==> config.mk <==
export PLATFORM = asap7
export DESIGN_NAME = systolic_psum_drain
export DESIGN_NICKNAME = d
export VERILOG_FILES = /design/src/rtl/systolic_psum_drain.sv
export SDC_FILE = /design/constraint.sdc
export NUM_CORES = 1
export LEC_CHECK = 0
export ABC_AREA = 1
export BUFFER_PORTS_ARGS = -buffer_cell BUFx4_ASAP7_75t_R
export CAP_MARGIN = 15
export CORE_UTILIZATION = 54
export CORNER = BC
export CTS_CLUSTER_DIAMETER = 20
export DETAILED_ROUTE_END_ITERATION = 16
export PLACE_DENSITY = 0.84
export SYNTH_ARGS = -nofsm -noshare
export SYNTH_HDL_FRONTEND = slang
export SYNTH_SLANG_ARGS = --single-unit
==> constraint.sdc <==
# times in ps, capacitances in fF
create_clock -name clk -period 172 [get_ports clk]
set_input_delay 8.6 -clock clk [delete_from_list [all_inputs] [get_ports clk]]
set_output_delay 8.6 -clock clk [all_outputs]
set_load 10 [all_outputs]
==> src/rtl/systolic_psum_drain.sv <==
// Output end of the systolic MAC array: removes the per-column skew of the bottom-row partial sums
// and buffers aligned rows in a first-word-fall-through FIFO with a sticky overflow flag.
module systolic_psum_drain #(
  parameter int WIDTH = 16,
  parameter int COLS  = 4,
  parameter int DEPTH = 4
) (
  input  logic                         clk,
  input  logic                         arst_in,
  input  logic [COLS*WIDTH-1:0]        psum_in,
  input  logic                         psum_valid_in,
  output logic [COLS*WIDTH-1:0]        row_out,
  output logic                         row_valid_out,
  input  logic                         row_ready_in,
  output logic [$clog2(DEPTH+1)-1:0]   fifo_count_out,
  output logic                         overflow_out,
  input  logic                         clear_in
);
  localparam int RW    = COLS * WIDTH;
  localparam int PTR_W = $clog2(DEPTH);
  localparam int CNT_W = $clog2(DEPTH + 1);

  logic [RW-1:0] aligned_row;
  logic          aligned_vld;

  // Deskew stage: valid delayed COLS-1 cycles, column c delayed COLS-1-c cycles
  if (COLS > 1) begin : g_vld
    logic [COLS-2:0] vld_q;
    logic [COLS-2:0] vld_d;

    always_comb begin
      vld_d    = vld_q;
      vld_d[0] = psum_valid_in;
      for (int i = 1; i < COLS - 1; i++) vld_d[i] = vld_q[i-1];
    end

    always_ff @(posedge clk or posedge arst_in) begin
      if (arst_in) vld_q <= '0;
      else         vld_q <= vld_d;
    end

    assign aligned_vld = vld_q[COLS-2];
  end else begin : g_no_vld
    assign aligned_vld = psum_valid_in;
  end

  for (genvar c = 0; c < COLS; c++) begin : g_col
    localparam int D = COLS - 1 - c;
    if (D == 0) begin : g_direct
      assign aligned_row[c*WIDTH +: WIDTH] = psum_in[c*WIDTH +: WIDTH];
    end else begin : g_dly
      logic [WIDTH-1:0] dly_q [D];
      logic [WIDTH-1:0] dly_d [D];

      always_comb begin
        dly_d[0] = psum_in[c*WIDTH +: WIDTH];
        for (int i = 1; i < D; i++) dly_d[i] = dly_q[i-1];
      end

      // Data path carries no reset; a discarded row is killed by the cleared valid pipeline
      always_ff @(posedge clk) begin
        for (int i = 0; i < D; i++) dly_q[i] <= dly_d[i];
      end

      assign aligned_row[c*WIDTH +: WIDTH] = dly_q[D-1];
    end
  end

  // FIFO stage
  logic [RW-1:0]    mem_q [DEPTH];
  logic [PTR_W-1:0] wr_ptr_q, wr_ptr_d;
  logic [PTR_W-1:0] rd_ptr_q, rd_ptr_d;
  logic [CNT_W-1:0] count_q, count_d;
  logic             ovf_q, ovf_d;
  logic             full, pop, wr_en, drop;

  always_comb begin
    full     = (count_q == CNT_W'(DEPTH));
    pop      = row_valid_out && row_ready_in;
    // A pop in the same cycle frees the slot, so a full FIFO still accepts the row
    wr_en    = aligned_vld && (!full || pop);
    drop     = aligned_vld && full && !pop;
    wr_ptr_d = wr_ptr_q;
    rd_ptr_d = rd_ptr_q;
    count_d  = count_q;
    ovf_d    = ovf_q;
    if (wr_en) wr_ptr_d = wr_ptr_q + PTR_W'(1);
    if (pop)   rd_ptr_d = rd_ptr_q + PTR_W'(1);
    case ({wr_en, pop})
      2'b10:   count_d = count_q + CNT_W'(1);
      2'b01:   count_d = count_q - CNT_W'(1);
      default: count_d = count_q;
    endcase
    if (clear_in) ovf_d = 1'b0;
    if (drop)     ovf_d = 1'b1;
  end

  always_ff @(posedge clk or posedge arst_in) begin
    if (arst_in) begin
      wr_ptr_q <= '0;
      rd_ptr_q <= '0;
      count_q  <= '0;
      ovf_q    <= 1'b0;
    end else begin
      wr_ptr_q <= wr_ptr_d;
      rd_ptr_q <= rd_ptr_d;
      count_q  <= count_d;
      ovf_q    <= ovf_d;
    end
  end

  always_ff @(posedge clk) begin
    if (wr_en) mem_q[wr_ptr_q] <= aligned_row;
  end

  assign row_valid_out  = (count_q != '0);
  assign row_out        = row_valid_out ? mem_q[rd_ptr_q] : '0;
  assign fifo_count_out = count_q;
  assign overflow_out   = ovf_q;

endmodule

After elaboration in Yosys (flattened, before gate mapping)
Memories as Yosys holds them, arrays and structs flattened.
Index checks and enable logic that the tools add are counted.

operators by class
  reduce and logical (&&, ||, !) cells = 10
  muxes and demuxes = 6
  equal/unequal tests = 3
  add/subtract/negate cells = 4

operators by type and width
  operator               count
  $mux W64               1
  $pmux W3 S2            1
  $add A2 B1 Y2 const B  2
  $logic_and A1 B1 Y1    4
  $mux W1                4
  $reduce_bool A2 Y1     2
  $add A3 B1 Y3 const B  1
  $eq A3 B3 Y1 const B   1
  $reduce_bool A3 Y1     1
  $sub A3 B1 Y3 const B  1
  $eq A2 B1 Y1 const B   1
  $eq A2 B2 Y1 const B   1
  $logic_not A1 Y1       2
  $logic_or A1 B1 Y1     1

storage, ports and cells
  word-level logic and storage cells = 32
  input bits = 69
  memories kept = 4
  register bits = 11
  RAM bits = 352
  output and inout port bits = 69

memories
  name                  depth  width  read ports  clocked after memory_dff  wr ports  RTL line  text
  mem_q                 4      64     1           0                         1         70        logic [RW-1:0] mem_q [DEPTH];
  g_col[0].g_dly.dly_q  3      16     3           0                         3         52        logic [WIDTH-1:0] dly_q [D];
  g_col[1].g_dly.dly_q  2      16     2           0                         2         52
  g_col[2].g_dly.dly_q  1      16     1           0                         1         52

Logic depth before layout (Yosys ltp)
Gate-level depths: netlist of the first run.

  word-level depth = 6
  depth in mapped cells = 9
  mapped depth without buffers = 6

Worst setup path after synthesis of the first run
OpenSTA, ideal clock, no wires.

  kind = flip-flop to output port
  start = reg count_q[1] (netlist: fifo_count_out[1])
  end = out row_out[10]
  path buffers = 1
  cell stages (with the launch flop) = 5
  path slack = -58.9 ps
  required time = 163.4 ps
  arrival time = 222.3 ps
  path through = DFFASRHQNx1 > NAND3x1 > INVx1 > BUFx3 > AOI21x1

on the way
  cells in the longest elaborated chain, start to end = 2

ends and longest elaborated chain
  what                    RTL line  text
  start, declared         73        logic [CNT_W-1:0] count_q, count_d;
  start signal, assigned  107       count_q <= count_d;
  $reduce_bool A3 Y1      116       assign row_valid_out = (count_q != '0);
  via row_valid_out       13        output logic row_valid_out,
  $mux W64                117       assign row_out = row_valid_out ? mem_q[rd_ptr_q] : '0;
  end, declared           12        output logic [COLS*WIDTH-1:0] row_out,

The timed path passes the listed nets, and every way through them passes these cells.

Worst setup path after layout of the first run
  start = reg rd_ptr_q[0]
  end = out row_out[44]

on the way
  cells in the longest elaborated chain, start to end = 2

ends and longest elaborated chain
  what                    RTL line  text
  start, declared         72        logic [PTR_W-1:0] rd_ptr_q, rd_ptr_d;
  start signal, assigned  106       rd_ptr_q <= rd_ptr_d;
  $mem_v2 Z4 W64          --
  $mux W64                117

Every way passes these cells.

==> results.md, run 1 <==
- The flow ran to the end, but the final reports show violations.
- The final reports fail on negative setup slack.
- The most used flip-flop cell after synthesis is DFFHQNx1.
- The count of buffers inserted at the top-level ports is 137.
- The headroom to the max-slew limit is between 80% and 90%.
- The critical path contains buffers and inverters numbering 3 combined.
- At the pin with the least slew margin, the transition time is roughly 54 ps.
- The die covers 464.8 µm².
- Setup repair after global routing could not meet its margin everywhere.
- Between clock sinks in the finished design, the worst skew comes to ~4.8 ps.
- By area the synthesized netlist is led by DFFHQNx1 50%, AO21x1 12%, OAI21x1 7.5%.
- The number of CTS-inserted buffers is 41.
- The final setup slack of the worst path is -81.71 ps.
- The largest fanout of any net on the critical path is 23.
- Sequential elements use about 52% of the synthesized area.
- The total area inside the core boundary comes to approximately 380 µm².
- The clock passes through at most 3 buffers.
- The combined area of all synthesized cells is roughly 210 µm².
- The total negative setup slack is -13,033 ps.
- The clock insertion delay at the later pin of the skew report is roughly 75 ps.
- The number of remaining DRC errors is 0.
- The clock tree from TritonCTS is done.
- After legalization and detailed placement, the total HPWL measured 2626 µm.
- The x dimension of the die is between 20 and 25 µm.
- The fraction of synthesized cell area taken by the top area cell type is between 40% and 50%.
- The number of distinct library cells after synthesis is 24.
- The maximum frequency from static timing analysis is between 3000 and 4000 MHz.
- In this run the remaining antenna-violating nets after routing total 0.
- At the worst endpoint, the required time is 163 ps.
- The synthesized design spends more area on one cell type than any other, namely DFFHQNx1.
- After the last flow step, the layout net total stands at around 2,200.
- In the final layout, the share of cells above drive strength 1 is roughly half.
- Dividing the detail-routed wire length by the instance count gives roughly 2.3 µm.
- The number of max-slew violations in the final report is 0.
- The final critical delay including setup and external delays is roughly 250 ps.
- The register bit total from synthesis is between 300 and 400.
- The number of diodes added for antenna fixing is 0.
- The sink count of the clock tree is 363.
- The max-cap violation count is 0.
- The number of H-tree levels is 2.
- The cell count after synthesis is ~1,400.
- On the critical path the largest part of the delay comes from buffers and inverters.
- Entering global routing, the biggest net connects 32 pins.
- Of all flip-flops after synthesis, the portion carrying an async set or reset was under 10%.
- The overall fraction of global-route tracks in use is 11.97%.
- The worst setup path is captured at a primary output.
- For this configuration, the core starts out at a cell density of 54.52%.
- The total overflow left after global routing is 0.
- The clock edge transition at the registers on the reported setup and hold paths is roughly 12 ps.
- The tightest min-delay check is of the input pin to flip-flop type.
- The critical path class is flip-flop to primary output.
- The number of core rows is around 70.
- The cell area power density is between 70,000 and 80,000 mW/mm².
- Setup violations remaining at the end of the flow were counted as about 330.
- Among all stages on the critical path, the largest delay is contributed by DFFASRHQNx1.
- In the synthesized netlist, the cells that appear most often are 352 x DFFHQNx1, 272 x AO21x1, 133 x OAI21x1.
- The tree is rooted in a BUFx4.
- For this run, the number of Yosys warnings is 2.
- The cell leakage power is approximately 0.18 µW.
- The via count normalized by instance count is ~7.
- The die height is approximately 22 µm.
- The total vias in the final route is between 15,000 and 20,000.
- The first global-routing pass estimated ~7200 µm of wire.
- Routability-driven placement finished with a final weighted congestion of around 0.55.
- By instance count, the leading cell after synthesis is DFFHQNx1.
- Traced cell by cell, the critical path runs through BUFx6f > BUFx3 > AO21x1 > AO21x1 > AOI21x1 > BUFx6f.
- The average size of a mapped cell is approximately 0.14 µm².
- The detailed-router iteration count before antenna repair is 4.
- For this block, the initial DRC count from the detailed router was roughly 260.
- The final wirelength is approximately 5300 µm.
- Dividing the final minimum period by the clock period gives 147.5%.
- The I/O pin count is about 140.
- The via count of the first global-routing pass is about 14,000.
- STA classifies the critical path startpoint as a flip-flop.
- At the worst endpoint, the arrival time is 245 ps.
- The largest single stage delay on the critical path is 42 ps.
- Overall power consumption after layout is estimated at 21,330 µW.
- IR analysis of the VDD net gives a maximum drop of approximately 0.026 V.
- The hold violation total from the final report was 0.
- Relative to the synthesized area, the layout overhead comes to 41.78%.
==> cell families after synthesis <==
| group | Yosys count | share of synthesized area [%] |
|---|---|---|
| AND/OR/NAND/NOR | 272 | 11.71 |
| buffers and inverters | 214 | 7.741 |
| AO/OA/AOI/OAI | 583 | 28.28 |
| flip-flops | 363 | 51.70 |
| XOR/XNOR | 7 | 0.5434 |
| other | 1 | 0.02117 |
==> where the power goes <==
group	internal, µW	switching, µW
clock network	1610	1170
logic	5830	6270
registers	5400	1040
total	12800	8480
==> cell usage in the layout, fill, tap and decap left out, types with 73 or more instances in the layout <==
| cell type | count |
|---|---|
| AO21x1 | 272 |
| AO21x2 | 112 |
| BUFx2 | 389 |
| BUFx3 | 73 |
| BUFx4 | 77 |
| BUFx6f | 124 |
| DFFHQNx1 | 352 |
| INVx1 | 104 |
| NAND2x1 | 95 |
| NOR2x2 | 78 |
| OAI21x1 | 133 |
==> tightest hold or removal path: stages <==
cell	delay [ps]
BUFx2	10
BUFx4	16
BUFx2	12
INVx1	5
BUFx2	12
AO32x1	13
BUFx2	13
==> path summary, 6_finish.rpt <==
kind                                                  start                     endpoint  slack (ps)  cells past startpoint
worst min register to register  g_col[0].g_dly.dly_q[0][28]  g_col[0].g_dly.dly_q[0][44]          27                      1
worst min-delay path                               clear_in                 overflow_out           4                      7
worst max register to register            fifo_count_out[0]                 mem_q[0][18]         -44                      9
max in group asynchronous                           arst_in                  wr_ptr_q[1]         150                      7
min in group asynchronous                           arst_in               g_vld.vld_q[0]           7                      7
worst max-delay path                            rd_ptr_q[0]                  row_out[44]         -82                      6
==> per-layer routing <==
layer / GRT usage (%) / routed length [µm]
M7: 0.1218 / 11
M4: 3.550 / 525
M2: 24.76 / 1705
M5: 2.938 / 180
M6: 0 / 3
M3: 26.62 / 2869
==> final cells by class <==
type                    count  area, µm²
clock inverters             3     0.2187
repair inverters            2     0.1166
repair buffers            710      74.18
flip-flops and latches    363      106.8
inverters                 110      5.088
clock buffers              70      10.94
well taps                 144      4.199
multi-input cells         864      90.89
fillers                  1394      86.04
tie cells                  11     0.4811
==> through the flow <==
stage | cell area (µm²) | util [%] | std cells | hold WS [ps] | setup slack [ps]
after CTS | 272.6 | 71.93 | 2179 | -39.84 | -80.57
final | 292.9 | 77.30 | 2277 | 4.463 | -81.71
after floorplan | 213.4 | - | 1450 | -1.372 | -25.75
after global routing | 292.9 | 77.30 | 2277 | 0.8988 | -90.49
after detailed placement | 228.4 | 60.27 | 1725 | 14.90 | -22.36
after global placement | 228.4 | 60.27 | 1725 | 14.94 | -20.52
==> flip-flops by register name, indices dropped and copies added (netlist names) <==
signal	flops
rd_ptr_q	2
g_vld.vld_q	3
g_col.g_dly.dly_q	96
overflow_out	1
mem_q	256
wr_ptr_q	2
fifo_count_out	3
==> repair_timing <==
item                       4_1_cts  5_1_grt
hold endpoints to repair       132        2
setup endpoints to repair      322      329
pin swaps                       20       17
cloned                           5       35
setup buffers                   10       55
resized for setup              179      199
hold buffers                   366        8
Note: power is estimated with default switching activity, not from simulation.
==> inputs of run 2 (changes only) <==
CORE_ASPECT_RATIO = 1.75   (was default)
CORE_UTILIZATION = 64   (was 54)
PLACE_DENSITY = 0.92   (was 0.84)
clock period = 298 ps   (was 172 ps; I/O delays follow)
==> run 2 against run 1 <==
The flow still finishes with violations (negative setup slack). Sequential share of layout area is 6.3 points higher. Utilization is 1.2 points higher. Critical path depth is 1 lower. Count of clock-buffer cells in the layout is 44 lower. Final cell count is 10% lower. Clock skew is 2.5 ps higher. First-iteration DRC count is 1.9% lower. Non-clock buffer count is 214 lower. Setup slack better by 80 ps. Worst hold slack better by 1.0 ps. Sequential power is 43% lower.
==> results.md, run 2 (same netlist as run 1, synthesis figures left out) <==
- The kind of start point of the critical path is a flip-flop (unchanged).
- The final hold slack is 5.509 ps (was 4.463 ps).
- The buffering stage count on the worst path with inverters included is 2 (was 3).
- The setup-violating endpoint count in the final report came to 1 (was 329).
- The post-synthesis to final-layout area growth came to 20.98% (was 41.78%).
- The x dimension of the die is 15.58 µm (was 21.56 µm).
- The largest buffer count on any clock path is 3 (unchanged).
- The antenna violation net count after detailed routing is 0 (unchanged).
- The cell area power density is 41,120 mW/mm² (was 72,820 mW/mm²).
- The overall power of the completed layout came to 10,280 µW (was 21,330 µW).
- The max-cap violation count is 0 (unchanged).
- Cells along the critical path: BUFx8 > AO21x1 > AO21x1 > AOI21x1 > BUFx4 (was BUFx6f > BUFx3 > AO21x1 > AO21x1 > AOI21x1 > BUFx6f).
- The global routing usage on M2 is 26.21% (was 24.76%).
- The slowest stage cell on the critical path is DFFASRHQNx1 (unchanged).
- The via count of the first global-routing pass is 13,513 (was 14,489).
- The clock edge transition at the registers on the reported setup and hold paths is 16 ps (was 12 ps).
- The I/O pin count was 138 (unchanged).
- The kind of end point of the critical path is a primary output (unchanged).
- Violated checks: negative setup slack (unchanged).
- The flip-flop count of the largest register after layout came to 256 (unchanged).
- Regs by FF count: mem_q (256), g_col.g_dly.dly_q (96) (unchanged).
- The number of core rows was 87 (was 72).
- The maximum cell stage delay along the critical path is 49 ps (was 42 ps).
- The overall fraction of global-route tracks in use was 12.51% (was 11.97%).
- The largest net degree at the start of global routing is 74 (was 32).
- Unrepaired setup endpoints after global routing: false (was true).
- The M3 wire length is 2350 µm (was 2869 µm).
- The total grt overflow is 0 (unchanged).
- The number of remaining DRC errors was 0 (unchanged).
- The required arrival time at the worst endpoint is 283 ps (was 163 ps).
- The total negative setup slack is -1.426 ps (was -13,033 ps).
- The M4 layer wire length in the routed design is 397 µm (was 525 µm).
- The number of H-tree levels was 1 (was 2).
- The final critical delay including setup and external delays is between 200 and 300 ps.
- The final wirelength is 4203 µm (was 5297 µm).
- The critical path class is flip-flop to primary output (unchanged).
- The global-route wire length before repair is 6701 µm (was 7179 µm).
- The kind of cell with the highest combined delay on the critical path is compound AO/OA/AOI/OAI gates (was buffers and inverters).
- The headroom to the max-slew limit is 51.52% (was 83.13%).
- The critical path arrival was 285 ps (was 245 ps).
- The area of the core was 318.4 µm² (was 379.0 µm²).
- The final setup slack of the worst path is -1.426 ps (was -81.71 ps).
- The placed cell count was 1,691 (was 1,725).
- The clock root buffer master is BUFx8 (was BUFx4).
- The global placer's final weighted congestion is 0.5426 (was 0.5480).
- The final-stage net count is 1,930 (was 2,172).
- The via count normalized by instance count is 6.881 (was 6.982).
- The cell occurring most often along the worst timing path is AO21x1.
- The worst-case vdd ir drop is 0.01675 V (was 0.02551 V).
- The most common library cell in the layout ignoring fill and taps is DFFHQNx1 (was BUFx2).
- The number of CTS-inserted buffers is 17 (was 41).
- The core utilization of the finished layout is 78.51% (was 77.30%).
- The number of diodes added for antenna fixing is 0 (unchanged).
- The fraction of layout cells with a size suffix above 1 was 34.88% (was 48.34%).
- The cell leakage power came to 0.1419 µW (was 0.1845 µW).
- The M2 wire length was 1353 µm (was 1705 µm).
- The post-route clock skew was 7.355 ps (was 4.829 ps).
- The peak-usage layer in the global routing report is M3 (unchanged).
- The violation count after the first detailed-routing iteration is 252 (was 257).
- The die outline area was 401.5 µm² (was 464.8 µm²).
- The class of the tightest hold or removal check was input pin to flip-flop (unchanged).
- The final non-filler cell total came to 2,043 (was 2,277).
- The detailed-router iteration count before antenna repair is 4 (unchanged).
- The worst-margin pin slew is 155.1 ps (was 53.98 ps).
- The clock tree from TritonCTS was done (unchanged).
- The post-detailed-placement half-perimeter wirelength is 2344 µm (was 2626 µm).
- The largest fanout of any net on the critical path is 73 (was 23).
- The average wire per cell in the routed design was 2.057 µm (was 2.326 µm).
- The total vias in the final route is 14,058 (was 15,899).
- Commonest cells after routing, fill and taps aside: 352 x DFFHQNx1, 323 x BUFx2, 272 x AO21x1 (was 389 x BUFx2, 352 x DFFHQNx1, 272 x AO21x1).
- The register with the highest flop count is mem_q (unchanged).
- The number of max-slew violations in the final report is 0 (unchanged).
- The part of the cycle the worst path needs is 100.5%.
- Status: finished, violations left (unchanged).
- The die height was 25.77 µm (was 21.56 µm).
- The M4 usage was 2.373% (was 3.550%).
- The hold violation total from the final report is 0 (unchanged).
- The sink count of the clock tree is 363 (unchanged).
- The maximum frequency from static timing analysis is around 3300 MHz.
- The clock insertion delay at the later pin of the skew report came to 67 ps (was 75 ps).
- The count of buffers inserted at the top-level ports is 137 (unchanged).
- The number of filler cells placed in the layout is 1,230 (was 1,394).
- The global-route track usage on M3 is 29.05% (was 26.62%).
- The starting density of the core is 64.89% (was 54.52%).
[run 2: cell types whose count changed in the layout (fill, tap and decap cells not counted), moves of 3 or more]
cell	before	now
BUFx3	73	19
BUFx12f	50	0
BUFx2	389	323
BUFx8	37	4
BUFx12	6	1
NOR2x1	56	130
NAND2x1	95	132
BUFx6f	124	17
BUFx16f	0	14
BUFx4	77	137
NAND2x2	38	1
INVx1	104	107
NOR2x2	78	2
BUFx4f	22	4
[run 2: stage by stage]
step	worst slack (ps)	cell area, µm²
after floorplan	60.81	207.1
after global placement	63.23	219.6
after detailed placement	59.54	219.6
after CTS	1.888	249.4
after global routing	0.2611	250.0
final	-1.426	250.0
[run 2: final timing paths]
| kind | depth (start not counted) | to | start | slack [ps] |
|---|---|---|---|---|
| min reg2reg | 1 | g_col[0].g_dly.dly_q[0][37] | g_col[0].g_dly.dly_q[0][21] | 22 |
| max | 5 | row_out[47] | rd_ptr_q[1] | -1 |
| max reg2reg | 8 | mem_q[0][50] | fifo_count_out[0] | 27 |
| min in group asynchronous | 6 | fifo_count_out[1] | arst_in | 9 |
| min | 6 | fifo_count_out[2] | row_ready_in | 6 |
| max in group asynchronous | 6 | rd_ptr_q[1] | arst_in | 271 |
[run 2: metal layers]
layer | part of all wire, % | up-vias
M4 | 9.4 | 102
M5 | 2.4 | 0
M7 | 0 | -
M3 | 56 | 877
M2 | 32 | 7545
M6 | 0 | 0
M1 | - | 5534
[run 2: worst reg2reg max path, stage delays in order (launching register included)]
cell and delay [ps]:
DFFASRHQNx1 49, BUFx3 22, AND2x4 18, AOI21x1 25, AND3x4 45, BUFx6f 51, NAND2x1 24, BUFx2 17
OAI21x1 6
[run 2: layout make-up]
type	count	area (µm²)	share of cell area, %
flip-flops and latches	363	106.8	42.73
multi-input cells	862	84.00	33.60
repair buffers	496	42.27	16.91
clock buffers	26	6.371	2.549
well taps	174	5.074	2.030
inverters	110	4.884	1.954
tie cells	11	0.4811	0.1925
clock inverters	1	0.07290	0.02916
[run 2: what timing repair did]
item                       4_1_cts  5_1_grt
hold buffers                   318        2
hold endpoints to repair       129        2
pin swaps                        0        2
setup endpoints to repair       19       26
setup buffers                    1        4
gates resized for setup          1        2
[run 2: report_power, final]
group	switching (µW)	internal, µW	total, µW
Sequential	532	3110	3640
Clock	600	590	1190
Combinational	3140	2310	5450
==> inputs of run 3 (changes only) <==
GPL_TIMING_DRIVEN = 0   (was default)
==> run 3 against run 2 <==
Global-route usage up 1.9 points. Worst hold slack worse by 2.0 ps. Sequential power hardly changed. Design area up 2.4%. Clock power about the same. Largest cell class unchanged. First-iteration DRC count is 13% higher. The run now ends clean. Total power up 2.3%. Setup slack improved by 7.5 ps. Maximum frequency up 2.6%.
==> results.md, run 3 (same netlist as run 1, synthesis figures left out) <==
- Status: finished clean (was finished, violations left).
- The detailed-router iteration count before antenna repair was 4 (unchanged).
- The switching share of total power is 41.97% (was 41.53%).
- The core utilization of the finished layout was 80.40% (was 78.51%).
- The largest fanout of any net on the critical path came to 10 (was 73).
- The clock root buffer master is BUFx8 (unchanged).
- The required arrival time at the worst endpoint is 283 ps (about the same).
- The part of the cycle the worst path needs is 97.97% (was 100.5%).
- The critical path arrival came to 277 ps (was 285 ps).
- The start point of the worst hold path is psum_in[26] (was row_ready_in).
- Regs by FF count: mem_q (256), g_col.g_dly.dly_q (96) (unchanged).
- The post-route clock skew is 6.109 ps (was 7.355 ps).
- The critical path class is flip-flop to primary output (unchanged).
- The number of setup buffers added after CTS came to 0 (was 1).
- The post-detailed-placement half-perimeter wirelength is 3024 µm (was 2344 µm).
- The starting density of the core is 64.89% (unchanged).
- The antenna violation net count after detailed routing is 0 (unchanged).
- The I/O pin count was 138 (unchanged).
- The worst hold path depth was 5 (was 6).
- The register with the highest flop count is mem_q (unchanged).
- The die height is 25.77 µm (unchanged).
- The end point of the worst hold path is g_col[1].g_dly.dly_q[0][10] (was fifo_count_out[2]).
- The final critical delay including setup and external delays came to 291.9 ps (was 299.4 ps).
- The internal portion of total power is 6103 µW (was 6010 µW).
- The die outline area is 401.5 µm² (unchanged).
- The kind of end point of the critical path is a primary output (unchanged).
- The average wire per cell in the routed design is 2.292 µm (was 2.057 µm).
- The cell leakage power came to 0.1472 µW (was 0.1419 µW).
- The post-synthesis to final-layout area growth is 23.90% (was 20.98%).
- The via count normalized by instance count was 6.997 (was 6.881).
- The number of diodes added for antenna fixing is 0 (unchanged).
- The worst-case vdd ir drop is 0.01329 V (was 0.01675 V).
- The number of CTS-inserted buffers came to 17 (unchanged).
- The clock tree from TritonCTS is done (unchanged).
- The number of H-tree levels was 1 (unchanged).
- The buffering stage count on the worst path with inverters included came to 3 (was 2).
- The maximum cell stage delay along the critical path is 60 ps (was 49 ps).
- The maximum frequency from static timing analysis is 3425 MHz (was 3340 MHz).
- The hold violation total from the final report was 0 (unchanged).
- The area of the core was 318.4 µm² (unchanged).
- The largest buffer count on any clock path is 3 (unchanged).
- The total negative setup slack was 0 ps (was -1.426 ps).
- The total vias in the final route is 14,729 (was 14,058).
- The clock group share of total power is 11.5% (was 11.6%).
- The overall fraction of global-route tracks in use is 14.40% (was 12.51%).
- The count of buffers inserted at the top-level ports is 137 (unchanged).
- The headroom to the max-slew limit is 78.96% (was 51.52%).
- The final-stage net count is 1,993 (was 1,930).
- The fraction of layout cells with a size suffix above 1 is 36.77% (was 34.88%).
- The sink count of the clock tree came to 363 (unchanged).
- The violation count after the first detailed-routing iteration is 284 (was 252).
- The end of the worst register-to-register path is mem_q[2][61] (was mem_q[0][50]).
- Commonest cells after routing, fill and taps aside: 360 x BUFx2, 352 x DFFHQNx1, 272 x AO21x1 (was 352 x DFFHQNx1, 323 x BUFx2, 272 x AO21x1).
- The max-cap violation count is 0 (unchanged).
- The x dimension of the die is 15.58 µm (unchanged).
- Cells along the critical path: NAND3x1 > INVx2 > BUFx3 > AOI21x1 > BUFx4 (was BUFx8 > AO21x1 > AO21x1 > AOI21x1 > BUFx4).
- The kind of cell with the highest combined delay on the critical path is buffers and inverters (was compound AO/OA/AOI/OAI gates).
- Unrepaired setup endpoints after global routing: false (unchanged).
- The length in cells of the worst reg-to-reg path was 8 (unchanged).
- The beginning of the worst register-to-register path is fifo_count_out[1] (was fifo_count_out[0]).
- The global-route wire length before repair was 7445 µm (was 6701 µm).
- The flip-flop count of the largest register after layout was 256 (unchanged).
- The largest net degree at the start of global routing is 31 (was 74).
- The setup-violating endpoint count in the final report is 0 (was 1).
- The via count of the first global-routing pass was 14,322 (was 13,513).
- The slowest stage cell on the critical path is DFFASRHQNx1 (unchanged).
- The class of the tightest hold or removal check is input pin to flip-flop (unchanged).
- The kind of start point of the critical path is a flip-flop (unchanged).
- The most common library cell in the layout ignoring fill and taps is BUFx2 (was DFFHQNx1).
- The number of core rows is 87 (unchanged).
- The number of remaining DRC errors is 0 (unchanged).
- The number of max-slew violations in the final report is 0 (unchanged).
- The reg2reg setup slack was 60 ps (was 27 ps).
- The sequential share of power is 34.7% (was 35.4%).
- The net switching component of the power came to 4413 µW (was 4268 µW).
- The cell area power density came to 41,080 mW/mm² (was 41,120 mW/mm²).
- The clock insertion delay at the later pin of the skew report is 66 ps (was 67 ps).
- The global placer's final weighted congestion is 0.5850 (was 0.5426).
- The relative contribution of combinational cells to total power came to 53.9% (was 53.0%).
- The total grt overflow is 0 (unchanged).
- The final wirelength is 4825 µm (was 4203 µm).
- The clock edge transition at the registers on the reported setup and hold paths is 16 ps (about the same).
- The worst-margin pin slew is 67.32 ps (was 155.1 ps).
run 3: cell types whose count changed in the layout (fill, tap and decap cells not counted), moves of 3 or more:
cell     change
BUFx2       +37
BUFx6f      -16
BUFx4f       +3
BUFx3       +23
BUFx12f     +14
run 3: layer usage:
layer	track usage, %	wire length [µm]	vias to the layer above
M7	0	0	-
M5	3.158	136	0
M4	2.188	463	121
M2	27.12	1394	7937
M3	36.06	2831	1012
M6	0	0	0
M1	-	-	5659
run 3: area by class of cell:
| cell class | count | area, µm² |
|---|---|---|
| clock inverter | 4 | 0.5832 |
| clock buffer | 22 | 6.109 |
| inverter | 110 | 4.826 |
| tie | 11 | 0.4811 |
| buffer | 104 | 11.18 |
| multi-input combinational | 862 | 83.76 |
| fill | 1213 | 62.39 |
| sequential | 363 | 106.8 |
| timing repair buffer | 455 | 37.16 |
| tap | 174 | 5.074 |
run 3: through the flow:
step	instances	instance area (µm²)	hold slack (ps)	setup slack [ps]	total power [µW]
final	2105	256.0	3.551	6.054	10520
after global routing	2105	256.0	0.1278	1.486	10730
after global placement	1761	226.1	21.16	70.46	9095
after detailed placement	1761	226.1	21.39	68.49	9173
after CTS	2102	255.8	0.01764	13.99	10430
after floorplan	1450	207.1	4.928	60.81	8044
run 3: worst max path at each step:
stage | start | endpoint | cells past startpoint
after global routing | fifo_count_out[1] | row_out[14] | 5
after detailed placement | fifo_count_out[1] | row_out[47] | 5
after CTS | fifo_count_out[1] | row_out[47] | 5
after global placement | fifo_count_out[1] | row_out[43] | 5
after floorplan | fifo_count_out[1] | row_out[10] | 4
final | fifo_count_out[1] | row_out[14] | 5
run 3: what timing repair did:
| action | 4_1_cts | 5_1_grt |
|---|---|---|
| resized for setup | 1 | 0 |
| endpoints found under the setup margin | 35 | 0 |
| hold buffers | 315 | 3 |
| hold endpoints to repair | 129 | 3 |
run 3: worst min-delay path, cell delays in order:
cell and delay (ps):
BUFx2 10, BUFx2 12, BUFx2 12, BUFx4 17, BUFx2 13
run 3: power by group through the flow:
| stage | registers [µW] | clock network (µW) | logic [µW] |
|---|---|---|---|
| after floorplan | 3640 | 0 | 4410 |
| after global placement | 3670 | 0 | 5420 |
| after detailed placement | 3690 | 0 | 5480 |
| after CTS | 3630 | 1200 | 5600 |
| after global routing | 3670 | 1240 | 5810 |
| final | 3640 | 1210 | 5660 |
